===== config.mk =====
export PLATFORM = asap7
export DESIGN_NAME = alu_op_sequencer_flat
export DESIGN_NICKNAME = d
export VERILOG_FILES = /design/src/rtl/alu_op_sequencer_if.sv /design/src/rtl/alu_op_sequencer.sv /design/src/flat_wrapper.sv
export SDC_FILE = /design/constraint.sdc
export NUM_CORES = 1
export LEC_CHECK = 0
export ABC_CLOCK_PERIOD_IN_PS = 1320
export BUFFER_PORTS_ARGS = -buffer_cell BUFx2_ASAP7_75t_R
export CORE_MARGIN = 1.5
export CORE_UTILIZATION = 57
export CORNER = TC
export DETAILED_ROUTE_END_ITERATION = 8
export GPL_ROUTABILITY_DRIVEN = 0
export PLACE_DENSITY = 0.85
export SKIP_LAST_GASP = 1
export SYNTH_ARGS = -nofsm -noshare
export SYNTH_HDL_FRONTEND = slang
export SYNTH_SLANG_ARGS = --single-unit

===== constraint.sdc =====
# times in ps, capacitances in fF
create_clock -name clk -period 1320 [get_ports clk]
set_input_delay 66 -clock clk [delete_from_list [all_inputs] [get_ports clk]]
set_output_delay 66 -clock clk [all_outputs]
set_load 1 [all_outputs]

===== src/rtl/alu_op_sequencer_if.sv =====
// Handshake and operand/result bundle between an issuer, the sequencer and the ALU.
// slave  : sequencer side (takes commands, drives ALU operands and responses).
// master : issuer/consumer side (drives commands, accepts responses, drives ALU results).
interface alu_op_sequencer_if #(
    parameter int unsigned TAG_W = 4
);
    // command channel
    logic             cmd_valid;
    logic             cmd_ready;
    logic [1:0]       cmd_sel;
    logic [15:0]      cmd_opa;
    logic [15:0]      cmd_opb;
    logic             cmd_cin;
    logic [TAG_W-1:0] cmd_tag;

    // ALU operand buses
    logic [1:0]       alu_sel;
    logic [15:0]      alu_a;
    logic [15:0]      alu_b;
    logic             alu_cin;
    logic [15:0]      alu_p;
    logic [15:0]      alu_q;
    logic [15:0]      alu_ma;
    logic [15:0]      alu_mb;
    logic [15:0]      alu_s;
    logic [15:0]      alu_t;

    // ALU result buses
    logic [16:0]      alu_sum;
    logic [15:0]      alu_diff;
    logic [31:0]      alu_m;
    logic [15:0]      alu_y1;
    logic [15:0]      alu_y2;

    // response channel
    logic             rsp_valid;
    logic             rsp_ready;
    logic [31:0]      rsp_data;
    logic [1:0]       rsp_sel;
    logic [TAG_W-1:0] rsp_tag;

    modport slave (
        input  cmd_valid, cmd_sel, cmd_opa, cmd_opb, cmd_cin, cmd_tag,
        input  alu_sum, alu_diff, alu_m, alu_y1, alu_y2,
        input  rsp_ready,
        output cmd_ready,
        output alu_sel, alu_a, alu_b, alu_cin, alu_p, alu_q, alu_ma, alu_mb, alu_s, alu_t,
        output rsp_valid, rsp_data, rsp_sel, rsp_tag
    );

    modport master (
        output cmd_valid, cmd_sel, cmd_opa, cmd_opb, cmd_cin, cmd_tag,
        output alu_sum, alu_diff, alu_m, alu_y1, alu_y2,
        output rsp_ready,
        input  cmd_ready,
        input  alu_sel, alu_a, alu_b, alu_cin, alu_p, alu_q, alu_ma, alu_mb, alu_s, alu_t,
        input  rsp_valid, rsp_data, rsp_sel, rsp_tag
    );
endinterface


===== src/rtl/alu_op_sequencer.sv =====
// Issue stage for the 16-bit reversible ALU: accepts one command, drives the
// selected operand pair (all other buses zero), waits SETTLE_CYCLES for the
// datapath to settle, captures the selected result and returns it.
// Ports:
//   clk  - rising-edge clock
//   rst  - asynchronous active-high reset
//   bus  - alu_op_sequencer_if.slave: cmd_* handshake in, alu_* operands out,
//          alu results in, rsp_* handshake out
module alu_op_sequencer #(
    parameter int unsigned SETTLE_CYCLES = 2,
    parameter int unsigned TAG_W         = 4
) (
    input  logic              clk,
    input  logic              rst,
    alu_op_sequencer_if.slave bus
);

    localparam int unsigned CNT_W = 4;

    typedef enum logic [1:0] {
        IDLE   = 2'd0,
        SETTLE = 2'd1,
        RESP   = 2'd2
    } state_e;

    state_e           state_q, state_d;
    logic [CNT_W-1:0] cnt_q, cnt_d;
    logic             cmd_ready_q, cmd_ready_d;
    logic             rsp_valid_q, rsp_valid_d;
    logic [1:0]       alu_sel_q, alu_sel_d;
    logic [15:0]      alu_a_q, alu_a_d;
    logic [15:0]      alu_b_q, alu_b_d;
    logic             alu_cin_q, alu_cin_d;
    logic [15:0]      alu_p_q, alu_p_d;
    logic [15:0]      alu_q_q, alu_q_d;
    logic [15:0]      alu_ma_q, alu_ma_d;
    logic [15:0]      alu_mb_q, alu_mb_d;
    logic [15:0]      alu_s_q, alu_s_d;
    logic [15:0]      alu_t_q, alu_t_d;
    logic [31:0]      rsp_data_q, rsp_data_d;
    logic [1:0]       rsp_sel_q, rsp_sel_d;
    logic [TAG_W-1:0] rsp_tag_q, rsp_tag_d;

    // State and output registers
    always_ff @(posedge clk or posedge rst) begin
        if (rst) begin
            state_q     <= IDLE;
            cnt_q       <= '0;
            cmd_ready_q <= 1'b0;
            rsp_valid_q <= 1'b0;
            alu_sel_q   <= '0;
            alu_a_q     <= '0;
            alu_b_q     <= '0;
            alu_cin_q   <= 1'b0;
            alu_p_q     <= '0;
            alu_q_q     <= '0;
            alu_ma_q    <= '0;
            alu_mb_q    <= '0;
            alu_s_q     <= '0;
            alu_t_q     <= '0;
            rsp_data_q  <= '0;
            rsp_sel_q   <= '0;
            rsp_tag_q   <= '0;
        end else begin
            state_q     <= state_d;
            cnt_q       <= cnt_d;
            cmd_ready_q <= cmd_ready_d;
            rsp_valid_q <= rsp_valid_d;
            alu_sel_q   <= alu_sel_d;
            alu_a_q     <= alu_a_d;
            alu_b_q     <= alu_b_d;
            alu_cin_q   <= alu_cin_d;
            alu_p_q     <= alu_p_d;
            alu_q_q     <= alu_q_d;
            alu_ma_q    <= alu_ma_d;
            alu_mb_q    <= alu_mb_d;
            alu_s_q     <= alu_s_d;
            alu_t_q     <= alu_t_d;
            rsp_data_q  <= rsp_data_d;
            rsp_sel_q   <= rsp_sel_d;
            rsp_tag_q   <= rsp_tag_d;
        end
    end

    // Next-state, operand load and result capture
    always_comb begin
        state_d    = state_q;
        cnt_d      = cnt_q;
        alu_sel_d  = alu_sel_q;
        alu_a_d    = alu_a_q;
        alu_b_d    = alu_b_q;
        alu_cin_d  = alu_cin_q;
        alu_p_d    = alu_p_q;
        alu_q_d    = alu_q_q;
        alu_ma_d   = alu_ma_q;
        alu_mb_d   = alu_mb_q;
        alu_s_d    = alu_s_q;
        alu_t_d    = alu_t_q;
        rsp_data_d = rsp_data_q;
        rsp_sel_d  = rsp_sel_q;
        rsp_tag_d  = rsp_tag_q;

        case (state_q)
            IDLE: begin
                // cmd_ready_q is low for the first cycle out of reset
                if (bus.cmd_valid && cmd_ready_q) begin
                    alu_sel_d = bus.cmd_sel;
                    rsp_sel_d = bus.cmd_sel;
                    rsp_tag_d = bus.cmd_tag;
                    alu_a_d   = '0;
                    alu_b_d   = '0;
                    alu_cin_d = 1'b0;
                    alu_p_d   = '0;
                    alu_q_d   = '0;
                    alu_ma_d  = '0;
                    alu_mb_d  = '0;
                    alu_s_d   = '0;
                    alu_t_d   = '0;
                    case (bus.cmd_sel)
                        2'd0: begin
                            alu_a_d   = bus.cmd_opa;
                            alu_b_d   = bus.cmd_opb;
                            alu_cin_d = bus.cmd_cin;
                        end
                        2'd1: begin
                            alu_p_d = bus.cmd_opa;
                            alu_q_d = bus.cmd_opb;
                        end
                        2'd2: begin
                            alu_ma_d = bus.cmd_opa;
                            alu_mb_d = bus.cmd_opb;
                        end
                        default: begin
                            alu_s_d = bus.cmd_opa;
                            alu_t_d = bus.cmd_opb;
                        end
                    endcase
                    cnt_d   = CNT_W'(SETTLE_CYCLES - 1);
                    state_d = SETTLE;
                end
            end
            SETTLE: begin
                if (cnt_q == '0) begin
                    case (alu_sel_q)
                        2'd0:    rsp_data_d = {15'b0, bus.alu_sum};
                        2'd1:    rsp_data_d = {16'b0, bus.alu_diff};
                        2'd2:    rsp_data_d = bus.alu_m;
                        default: rsp_data_d = {bus.alu_y2, bus.alu_y1};
                    endcase
                    state_d = RESP;
                end else begin
                    cnt_d = cnt_q - CNT_W'(1);
                end
            end
            RESP: begin
                if (rsp_valid_q && bus.rsp_ready) begin
                    state_d = IDLE;
                end
            end
            default: state_d = IDLE;
        endcase

        // Handshake flags follow the state being entered
        cmd_ready_d = (state_d == IDLE);
        rsp_valid_d = (state_d == RESP);
    end

    assign bus.cmd_ready = cmd_ready_q;
    assign bus.rsp_valid = rsp_valid_q;
    assign bus.rsp_data  = rsp_data_q;
    assign bus.rsp_sel   = rsp_sel_q;
    assign bus.rsp_tag   = rsp_tag_q;
    assign bus.alu_sel   = alu_sel_q;
    assign bus.alu_a     = alu_a_q;
    assign bus.alu_b     = alu_b_q;
    assign bus.alu_cin   = alu_cin_q;
    assign bus.alu_p     = alu_p_q;
    assign bus.alu_q     = alu_q_q;
    assign bus.alu_ma    = alu_ma_q;
    assign bus.alu_mb    = alu_mb_q;
    assign bus.alu_s     = alu_s_q;
    assign bus.alu_t     = alu_t_q;

endmodule


===== src/flat_wrapper.sv =====
// flat-port wrapper written by rule: the top's interface ports become plain ports
module alu_op_sequencer_flat 
#(
    parameter int unsigned SETTLE_CYCLES = 2,
    parameter int unsigned TAG_W         = 4
)
  (clk, rst, bus_cmd_valid, bus_cmd_sel, bus_cmd_opa, bus_cmd_opb, bus_cmd_cin, bus_cmd_tag, bus_alu_sum, bus_alu_diff, bus_alu_m, bus_alu_y1, bus_alu_y2, bus_rsp_ready, bus_cmd_ready, bus_alu_sel, bus_alu_a, bus_alu_b, bus_alu_cin, bus_alu_p, bus_alu_q, bus_alu_ma, bus_alu_mb, bus_alu_s, bus_alu_t, bus_rsp_valid, bus_rsp_data, bus_rsp_sel, bus_rsp_tag);
  alu_op_sequencer_if #(.TAG_W(TAG_W)) bus_i ();
  input  logic clk;
  input  logic rst;
  input wire logic [$bits(bus_i.cmd_valid)-1:0] bus_cmd_valid;
  input wire logic [$bits(bus_i.cmd_sel)-1:0] bus_cmd_sel;
  input wire logic [$bits(bus_i.cmd_opa)-1:0] bus_cmd_opa;
  input wire logic [$bits(bus_i.cmd_opb)-1:0] bus_cmd_opb;
  input wire logic [$bits(bus_i.cmd_cin)-1:0] bus_cmd_cin;
  input wire logic [$bits(bus_i.cmd_tag)-1:0] bus_cmd_tag;
  input wire logic [$bits(bus_i.alu_sum)-1:0] bus_alu_sum;
  input wire logic [$bits(bus_i.alu_diff)-1:0] bus_alu_diff;
  input wire logic [$bits(bus_i.alu_m)-1:0] bus_alu_m;
  input wire logic [$bits(bus_i.alu_y1)-1:0] bus_alu_y1;
  input wire logic [$bits(bus_i.alu_y2)-1:0] bus_alu_y2;
  input wire logic [$bits(bus_i.rsp_ready)-1:0] bus_rsp_ready;
  output wire logic [$bits(bus_i.cmd_ready)-1:0] bus_cmd_ready;
  output wire logic [$bits(bus_i.alu_sel)-1:0] bus_alu_sel;
  output wire logic [$bits(bus_i.alu_a)-1:0] bus_alu_a;
  output wire logic [$bits(bus_i.alu_b)-1:0] bus_alu_b;
  output wire logic [$bits(bus_i.alu_cin)-1:0] bus_alu_cin;
  output wire logic [$bits(bus_i.alu_p)-1:0] bus_alu_p;
  output wire logic [$bits(bus_i.alu_q)-1:0] bus_alu_q;
  output wire logic [$bits(bus_i.alu_ma)-1:0] bus_alu_ma;
  output wire logic [$bits(bus_i.alu_mb)-1:0] bus_alu_mb;
  output wire logic [$bits(bus_i.alu_s)-1:0] bus_alu_s;
  output wire logic [$bits(bus_i.alu_t)-1:0] bus_alu_t;
  output wire logic [$bits(bus_i.rsp_valid)-1:0] bus_rsp_valid;
  output wire logic [$bits(bus_i.rsp_data)-1:0] bus_rsp_data;
  output wire logic [$bits(bus_i.rsp_sel)-1:0] bus_rsp_sel;
  output wire logic [$bits(bus_i.rsp_tag)-1:0] bus_rsp_tag;
  assign bus_i.cmd_valid = bus_cmd_valid;
  assign bus_i.cmd_sel = bus_cmd_sel;
  assign bus_i.cmd_opa = bus_cmd_opa;
  assign bus_i.cmd_opb = bus_cmd_opb;
  assign bus_i.cmd_cin = bus_cmd_cin;
  assign bus_i.cmd_tag = bus_cmd_tag;
  assign bus_i.alu_sum = bus_alu_sum;
  assign bus_i.alu_diff = bus_alu_diff;
  assign bus_i.alu_m = bus_alu_m;
  assign bus_i.alu_y1 = bus_alu_y1;
  assign bus_i.alu_y2 = bus_alu_y2;
  assign bus_i.rsp_ready = bus_rsp_ready;
  assign bus_cmd_ready = bus_i.cmd_ready;
  assign bus_alu_sel = bus_i.alu_sel;
  assign bus_alu_a = bus_i.alu_a;
  assign bus_alu_b = bus_i.alu_b;
  assign bus_alu_cin = bus_i.alu_cin;
  assign bus_alu_p = bus_i.alu_p;
  assign bus_alu_q = bus_i.alu_q;
  assign bus_alu_ma = bus_i.alu_ma;
  assign bus_alu_mb = bus_i.alu_mb;
  assign bus_alu_s = bus_i.alu_s;
  assign bus_alu_t = bus_i.alu_t;
  assign bus_rsp_valid = bus_i.rsp_valid;
  assign bus_rsp_data = bus_i.rsp_data;
  assign bus_rsp_sel = bus_i.rsp_sel;
  assign bus_rsp_tag = bus_i.rsp_tag;
  alu_op_sequencer #(.SETTLE_CYCLES(SETTLE_CYCLES), .TAG_W(TAG_W)) u_core (.clk(clk), .rst(rst), .bus(bus_i));
endmodule

==> reports/qor.csv, run 1 <==
metric,value,unit
endpoint,bus_rsp_sel[1],
pin_count,311,
worst_r2r_endpoint,u_core.bus.rsp_data[12],
synth_fa_ha_area_share,0,%
power.density,4830,nW/um^2
grt_use_total,11.7,%
max_slew_margin,10.4,%
final_cell_mix,"BUFx2, AO21x1, DFFASRHQNx1, TIEHIx1, INVx1",
startpoint_type,flop,
synth_top_area_share,53.5,%
wl_per_cell,2.14,microns
maxCapViolCount,0,
m3_length,1410,microns
r2r-start,u_core.bus.rsp_sel[1],
synth-seq-cells,174,
dieArea,313,sq um
vias,9596,
max_freq,2.08,GHz
power_leakage,114,nW
drive_above_1_share,34.4,%
yosys_warnings,1,
r2r_slack,914,ps
hp-class,input port to flop,
worstPathRequired,1254,ps
worst_pin_slew,287,ps
synth-compound-area-share,19.4,%
synth-xor-area-share,0,%
crit_fanout,33,
hpwl,2280,microns
skew,5.90,ps
grt_first_pass_wirelength,4770,microns
fin_setup_tns,0,ps
end_kind,primary output,
die_w,17.7,microns
hold_slack,6.94,ps
vias_per_cell,6.66,
dr.pass1.iters,5,
grt_overflow_total,0,
reg2reg_depth,4,
status,"finished, final reports clean",
finalHoldViolCount,0,
rsz0062_at_grt,false,
cts.repair.resized,0,
finalCritPeriodShare,36.4,%
tritoncts,built,
postCtsSetupBuffers,0,
wirelength,3080,microns
cts_hold_buf,0,
cts_root_buffer,BUFx4,
ys_seq_area_share,53.5,%
ir_drop,0.00162,V
grt_max_degree,99,
place.port_buffers,310,
crit_arrival,414,ps
syn_area,123,sq um
placementRows,54,
htreeDepth,4,
startpoint,u_core.bus.rsp_sel[1],
synth.avg_cell_area,0.140,sq um
clk_pin_slew,18,ps
antenna_cells,0,
m4_length,575,microns
synth.area.top_cells,"DFFASRHQNx1, AO21x1, AND3x1",
slew_violations,0,
wl_m2,963,microns
yosys.area_share.simple,16.1,%
final_common_cell,BUFx2,
numCtsBuffers,17,
critPathKind,flop to primary output,
synth_cell_types,27,
syn_inst,877,
nets,1460,
dieHeight,17.7,microns
fin_crit,480,ps
insertion_delay,85,ps
yosysTopAreaCell,DFFASRHQNx1,
setup_viol,0,
drt_iter0_drc,280,
ant_nets,0,
synth_comb_area_leader,compound AO/OA/AOI/OAI gates,
core-area,214,sq um
clock_sinks,174,
start_util,57.5,%
grt_pass1_vias,8926,
fillers,1117,
syn_to_final_growth,27.2,%
clockBufferDepth,2,
drc_errors,0,
area by class of cell:
type	count	area, sq um	area share, %
tap	108	3.15	2.01
clock inverter	12	1.46	0.930
clock buffer	19	3.78	2.41
timing repair buffer	317	23.3	14.8
sequential	174	66.0	42.1
tie	174	7.61	4.86
multi-input combinational	459	43.7	27.9
inverter	177	7.84	5.01
how the worst min path moves through the flow:
stage	cells after the start	slack, ps	to	startpoint
floorplan	1	56	u_core.bus.rsp_data[16]	u_core.bus.rsp_data[16]
global placement	1	58	u_core.bus.rsp_data[16]	u_core.bus.rsp_data[16]
detailed placement	1	59	u_core.bus.rsp_data[16]	u_core.bus.rsp_data[16]
CTS	3	4	u_core.bus.rsp_valid	bus_rsp_ready
global route	3	2	u_core.bus.rsp_valid	bus_rsp_ready
finish	3	7	u_core.bus.rsp_valid	bus_rsp_ready
Yosys cell counts, drive strengths merged:
cell,count
INV,177
NAND3,1
OA21,6
BUF,66
DFFASRHQN,174
TIEHI,1
AND2,51
NAND2,6
AO21,191
OAI21,1
OR4,3
NOR2,2
AND4,2
AOI21,4
OA211,18
OR3,4
AO211,16
AND3,150
OR2,4
per-stage QoR:
| stage | worst slack [ps] | instances | utilization [%] | instance area [sq um] | power, mW |
|---|---|---|---|---|---|
| 6_report | 840 | 1440 | 73.2 | 157 | 0.756 |
| 5_1_grt | 821 | 1440 | 73.2 | 157 | 0.784 |
| 4_1_cts | 842 | 1439 | 73.1 | 157 | 0.759 |
| 3_5_place_dp | 922 | 1408 | 70.7 | 151 | 0.632 |
| 3_3_place_gp | 924 | 1408 | 70.7 | 151 | 0.627 |
| 2_1_floorplan | 779 | 1050 | - | 131 | 0.527 |
logic make-up (layout without fill, tap and decap cells):
family	Yosys count	count (layout)
buffers and inverters	243	525
flip-flops	174	174
other	1	174
AND/OR/NAND/NOR	223	223
AO/OA/AOI/OAI	236	236
flip-flops by register name (all words and copies together), names as in the netlist:
| name | cells |
|---|---|
| u_core.bus.rsp_tag | 4 |
| u_core.state_q | 1 |
| u_core.bus.rsp_data | 32 |
| u_core.bus.alu_mb | 16 |
| u_core.bus.alu_ma | 16 |
| u_core.bus.rsp_valid | 1 |
| u_core.bus.alu_cin | 1 |
| u_core.bus.cmd_ready | 1 |
| u_core.bus.alu_q | 16 |
| u_core.bus.alu_p | 16 |
| u_core.bus.rsp_sel | 2 |
| u_core.bus.alu_b | 16 |
| u_core.bus.alu_s | 16 |
| u_core.bus.alu_a | 16 |
| u_core.cnt_q | 4 |
| u_core.bus.alu_t | 16 |
layer usage:
| metal | GRT usage, % | part of all wire, % |
|---|---|---|
| M6 | 0 | 0 |
| M3 | 22.0 | 46 |
| M2 | 24.3 | 31 |
| M4 | 8.22 | 19 |
| M5 | 3.59 | 4.2 |
| M7 | 0 | 0 |
power breakdown:
part           switching, mW  internal [mW]
sequential            0.0267          0.247
combinational          0.186          0.169
clock                 0.0630         0.0648
critical path, stage by stage, from the launching register on:
cell	delay (ps)
DFFASRHQNx1	113
INVx1	156
BUFx2	53
(Power assumes the default switching activity.)
==> run 2, diff against run 1 <==
ABC_CLOCK_PERIOD_IN_PS = 410   (was 1320)
CORE_UTILIZATION = 47   (was 57)
PLACE_DENSITY = 0.75   (was 0.85)
clock period = 410 ps   (was 1320 ps; I/O delays follow)
==> run 2 against run 1 <==
Effect of this change:
- critical path depth grew 1
- final area increased by 7.7%
- non-clock buffer count rose by 147
- global-route usage is 1.1 points lower
- cell count up 11%
- register-to-register slack lost 840 ps
- sequential share of layout area down 3.0 points
- combinational power grew to 3.4 times the previous value
- critical endpoint is now bus_alu_sel[1]
==> reports/qor.csv, run 2 (synthesized netlist as in run 1, its figures left out) <==
metric,value,unit
placed_area,153,sq um
largest_reg_flops,32,
htreeDepth,4,
nets,1607,
drc_errors,0,
critPathKind,flop to primary output,
cts_hold_buf,128,
vias,10269,
hpwl,2330,microns
vias_per_cell,6.43,
seqPwrFrac,34.8,%
r2r-start,u_core.bus.rsp_valid,
power.internal,1.59,mW
path_cells,INVx1 > BUFx3 > BUFx2,
postCtsSetupBuffers,0,
m4_length,590,microns
stdcell_area,169,sq um
fin_crit,342,ps
m3_length,1510,microns
hp-class,input port to flop,
max_slew_margin,25.1,%
setup_viol,0,
start_util,47.9,%
min_to,u_core.bus.alu_s[7],
crit_arrival,321,ps
placementRows,59,
status,"finished, final reports clean",
p_sw_share,36.4,%
end_kind,primary output,
syn_to_final_growth,37.1,%
wl_per_cell,2.08,microns
hold-path-cell-count,5,
die_w,19.2,microns
clockBufferDepth,2,
numCtsBuffers,17,
clock_sinks,174,
final_cells,1598,
ant_nets,0,
max_freq,2.93,GHz
hold_slack,4.88,ps
ir_drop,0.00555,V
grt_first_pass_wirelength,5020,microns
startpoint_type,flop,
clockPowerShare,17.4,%
dieArea,368,sq um
power_frac_comb,47.8,%
grt_overflow_total,0,
final_cell_mix,"BUFx2, AO21x1, DFFASRHQNx1, TIEHIx1, INVx1",
pin_count,311,
top_layer,M5,
worst_r2r_endpoint,u_core.bus.alu_cin,
multi_input_area,43.7,sq um
min-delay-start,bus_cmd_opa[7],
register_area,66.0,sq um
slew_violations,0,
wirelength,3320,microns
tritoncts,built,
grt_max_degree,93,
antenna_cells,0,
fin_setup_tns,0,ps
reg2reg_depth,5,
dieHeight,19.2,microns
cts.repair.resized,0,
wl_m2,1130,microns
drive_above_1_share,40.9,%
grt_pass1_vias,9431,
worst_pin_slew,240,ps
placedCellCount,1426,
core-area,257,sq um
finish.utilization,65.6,%
place.port_buffers,310,
insertion_delay,86,ps
rsz0062_at_grt,false,
grt_use_total,10.6,%
maxCapViolCount,0,
power_leakage,125,nW
clk_pin_slew,18,ps
dr.pass1.iters,4,
finalCritPeriodShare,83.3,%
skew,6.93,ps
finalHoldViolCount,0,
p_sw,0.912,mW
crit_path_max_incr_delay,79,ps
worstPathRequired,390,ps
power.density,14800,nW/um^2
r2r_slack,71,ps
slowest_stage,INVx1,
cts_root_buffer,BUFx4,
fillers,1335,
crit_fanout,17,
drt_iter0_drc,324,
final_common_cell,BUFx2,
## run 2: metrics by stage
step	total power [mW]	worst slack (ps)
2_1_floorplan	1.69	161
3_3_place_gp	2.03	112
3_5_place_dp	2.04	106
4_1_cts	2.51	68.9
5_1_grt	2.60	56.6
6_report	2.51	68.5
## run 2: layout make-up
cell class                 instances  share of cell area (%)
tie                              174                    4.51
inverter                         177                    4.65
timing repair buffer             464                    20.3
sequential                       174                    39.1
tap                              118                    2.04
multi-input combinational        459                    25.9
clock inverter                    12                    1.22
clock buffer                      20                    2.34
## run 2: per-layer routing
metal,track usage (%),vias to the layer above
M3,20.0,877
M6,0,0
M7,0,-
M4,6.81,133
M5,2.13,0
M2,23.5,5420
M1,-,3839
## run 2: worst max-delay path: cells and delay by family, from the launching register on
family,cells,cell delay (ps)
buffers and inverters,3,165
flip-flops,1,64
## run 2: how the worst max path moves through the flow
| stage | end | cells after the start | slack (ps) | from |
|---|---|---|---|---|
| finish | bus_alu_sel[1] | 3 | 68 | u_core.bus.rsp_sel[1] |
| global placement | u_core.bus.rsp_data[3] | 4 | 112 | u_core.state_q[0] |
| global route | bus_alu_sel[1] | 3 | 57 | u_core.bus.rsp_sel[1] |
| detailed placement | u_core.bus.rsp_data[7] | 4 | 106 | u_core.state_q[0] |
| floorplan | u_core.bus.alu_a[0] | 1 | 161 | rst |
| CTS | bus_alu_sel[1] | 3 | 69 | u_core.bus.rsp_sel[1] |
## run 2: power groups by stage
| stage | Sequential (mW) | Clock [mW] | Combinational [mW] |
|---|---|---|---|
| 6_report | 0.873 | 0.435 | 1.20 |
| 5_1_grt | 0.883 | 0.453 | 1.27 |
| 4_1_cts | 0.874 | 0.439 | 1.20 |
| 3_5_place_dp | 0.886 | 0 | 1.16 |
| 3_3_place_gp | 0.881 | 0 | 1.15 |
| 2_1_floorplan | 0.877 | 0 | 0.816 |
==> run 3, diff against run 2 <==
ABC_CLOCK_PERIOD_IN_PS = 330   (was 410)
CORE_UTILIZATION = 53   (was 47)
PLACE_DENSITY = 0.8   (was 0.75)
clock period = 330 ps   (was 410 ps; I/O delays follow)
==> run 3 against run 2 <==
Effect of this change:
- total power is 25% higher
- non-clock buffer count increased by 76
- routed wire length is 3.3% higher
- largest cell class unchanged
==> reports/qor.csv, run 3 (synthesized netlist as in run 1, its figures left out) <==
metric,value,unit
status,"finished, final reports clean",
finalHoldViolCount,0,
drc_errors,0,
max_slew_margin,53.8,%
rsz0062_at_grt,false,
nets,1683,
grt_pass1_vias,9955,
reg2reg_depth,8,
drive_above_1_share,43.8,%
finish.utilization,75.8,%
power_leakage,132,nW
final_cell_mix,"BUFx2, AO21x1, DFFASRHQNx1, TIEHIx1, INVx1",
placedCellCount,1423,
crit_arrival,369,ps
final_common_cell,BUFx2,
dieArea,333,sq um
numCtsBuffers,17,
placed_area,153,sq um
startpoint_type,flop,
hold-path-cell-count,5,
p_total,3.14,mW
slew_violations,0,
worst_slack,27.1,ps
max_freq,3.30,GHz
clk_pin_slew,17,ps
wirelength,3430,microns
worst_pin_slew,148,ps
fin_setup_tns,0,ps
maxCapViolCount,0,
finalCritPeriodShare,91.8,%
dieHeight,18.2,microns
crit_fanout,49,
grt_overflow_total,0,
crit_path_max_incr_delay,65,ps
ant_nets,0,
hp-class,input port to flop,
fillers,1031,
cts_root_buffer,BUFx4,
place.port_buffers,310,
antenna_cells,0,
clock_sinks,174,
power.density,18000,nW/um^2
end_kind,flop,
drt_iter0_drc,264,
pre_cts_ws,66.2,ps
start_util,53.5,%
register_area,66.0,sq um
core-area,230,sq um
grt_use_total,12.0,%
cts.repair.resized,0,
placementRows,56,
vias_per_cell,6.47,
stdcell_area,174,sq um
hold_slack,4.17,ps
path_cells,BUFx3 > AND2x2 > AOI21x1 > BUFx2 > OA211x2 > BUFx2 > AOI21x1 > BUFx2,
insertion_delay,85,ps
vias,10792,
worstPathRequired,397,ps
syn_to_final_growth,41.7,%
ir_drop,0.00682,V
clockBufferDepth,2,
pin_count,311,
grt_first_pass_wirelength,5260,microns
htreeDepth,4,
final_cells,1668,
dr.pass1.iters,4,
multi_input_area,43.7,sq um
fin_crit,303,ps
setup_viol,0,
wl_per_cell,2.06,microns
hpwl,2290,microns
skew,6.07,ps
critPathMostFrequentCell,BUFx2,
die_w,18.2,microns
tritoncts,built,
grt_max_degree,90,
critPathKind,flop to flop,
largest_reg_flops,32,
slowest_stage,DFFASRHQNx1,
[run 3: cell types whose count changed in the layout (fill, tap and decap cells not counted), sizes merged]
cell     before  now
INV         186  187
BUF         484  557
CKINVDC       3    5
[run 3: worst paths after layout]
kind | startpoint | to | slack [ps]
setup / recovery | u_core.bus.rsp_sel[0] | u_core.bus.rsp_data[16] | 27
hold / removal | bus_cmd_opa[14] | u_core.bus.alu_s[14] | 4
setup reg to reg | u_core.bus.rsp_sel[0] | u_core.bus.rsp_data[16] | 27
hold reg to reg | u_core.bus.alu_q[8] | u_core.bus.alu_q[8] | 69
max in group asynchronous | rst | u_core.bus.alu_ma[15] | 247
min in group asynchronous | rst | u_core.bus.alu_t[8] | 12
[run 3: layer usage]
| layer | routed length [microns] | vias up | GRT usage [%] |
|---|---|---|---|
| M7 | 0 | - | 0 |
| M6 | 0 | 0 | 0 |
| M5 | 108 | 0 | 2.91 |
| M4 | 602 | 138 | 6.75 |
| M3 | 1670 | 1021 | 24.1 |
| M2 | 1050 | 5642 | 25.3 |
| M1 | - | 3991 | - |
[run 3: repair_timing]
item / CTS / global route
hold buffers: 194 / 19
endpoints found under the setup margin: 0 / 0
hold endpoints to repair: 211 / 26
setup buffers: 0 / 0
[run 3: area by class of cell]
cell class	instances	share of cell area (%)
tie cells	174	4.36
inverters	177	4.50
clock buffers	17	1.93
flip-flops and latches	174	37.8
well taps	112	1.87
multi-input cells	459	25.0
clock inverters	15	1.59
repair buffers	540	22.9
[run 3: worst max-delay path, delay by kind of cell, from the launching register on]
family	cells	cell delay, ps
compound gates	3	50
buf+inv	4	125
flops	1	65
simple gates	1	35
[run 3: report_power, final]
part / switching, mW / internal (mW) / total, mW
combinational: 0.788 / 0.744 / 1.53
clock: 0.277 / 0.245 / 0.521
sequential: 0.0994 / 0.987 / 1.09
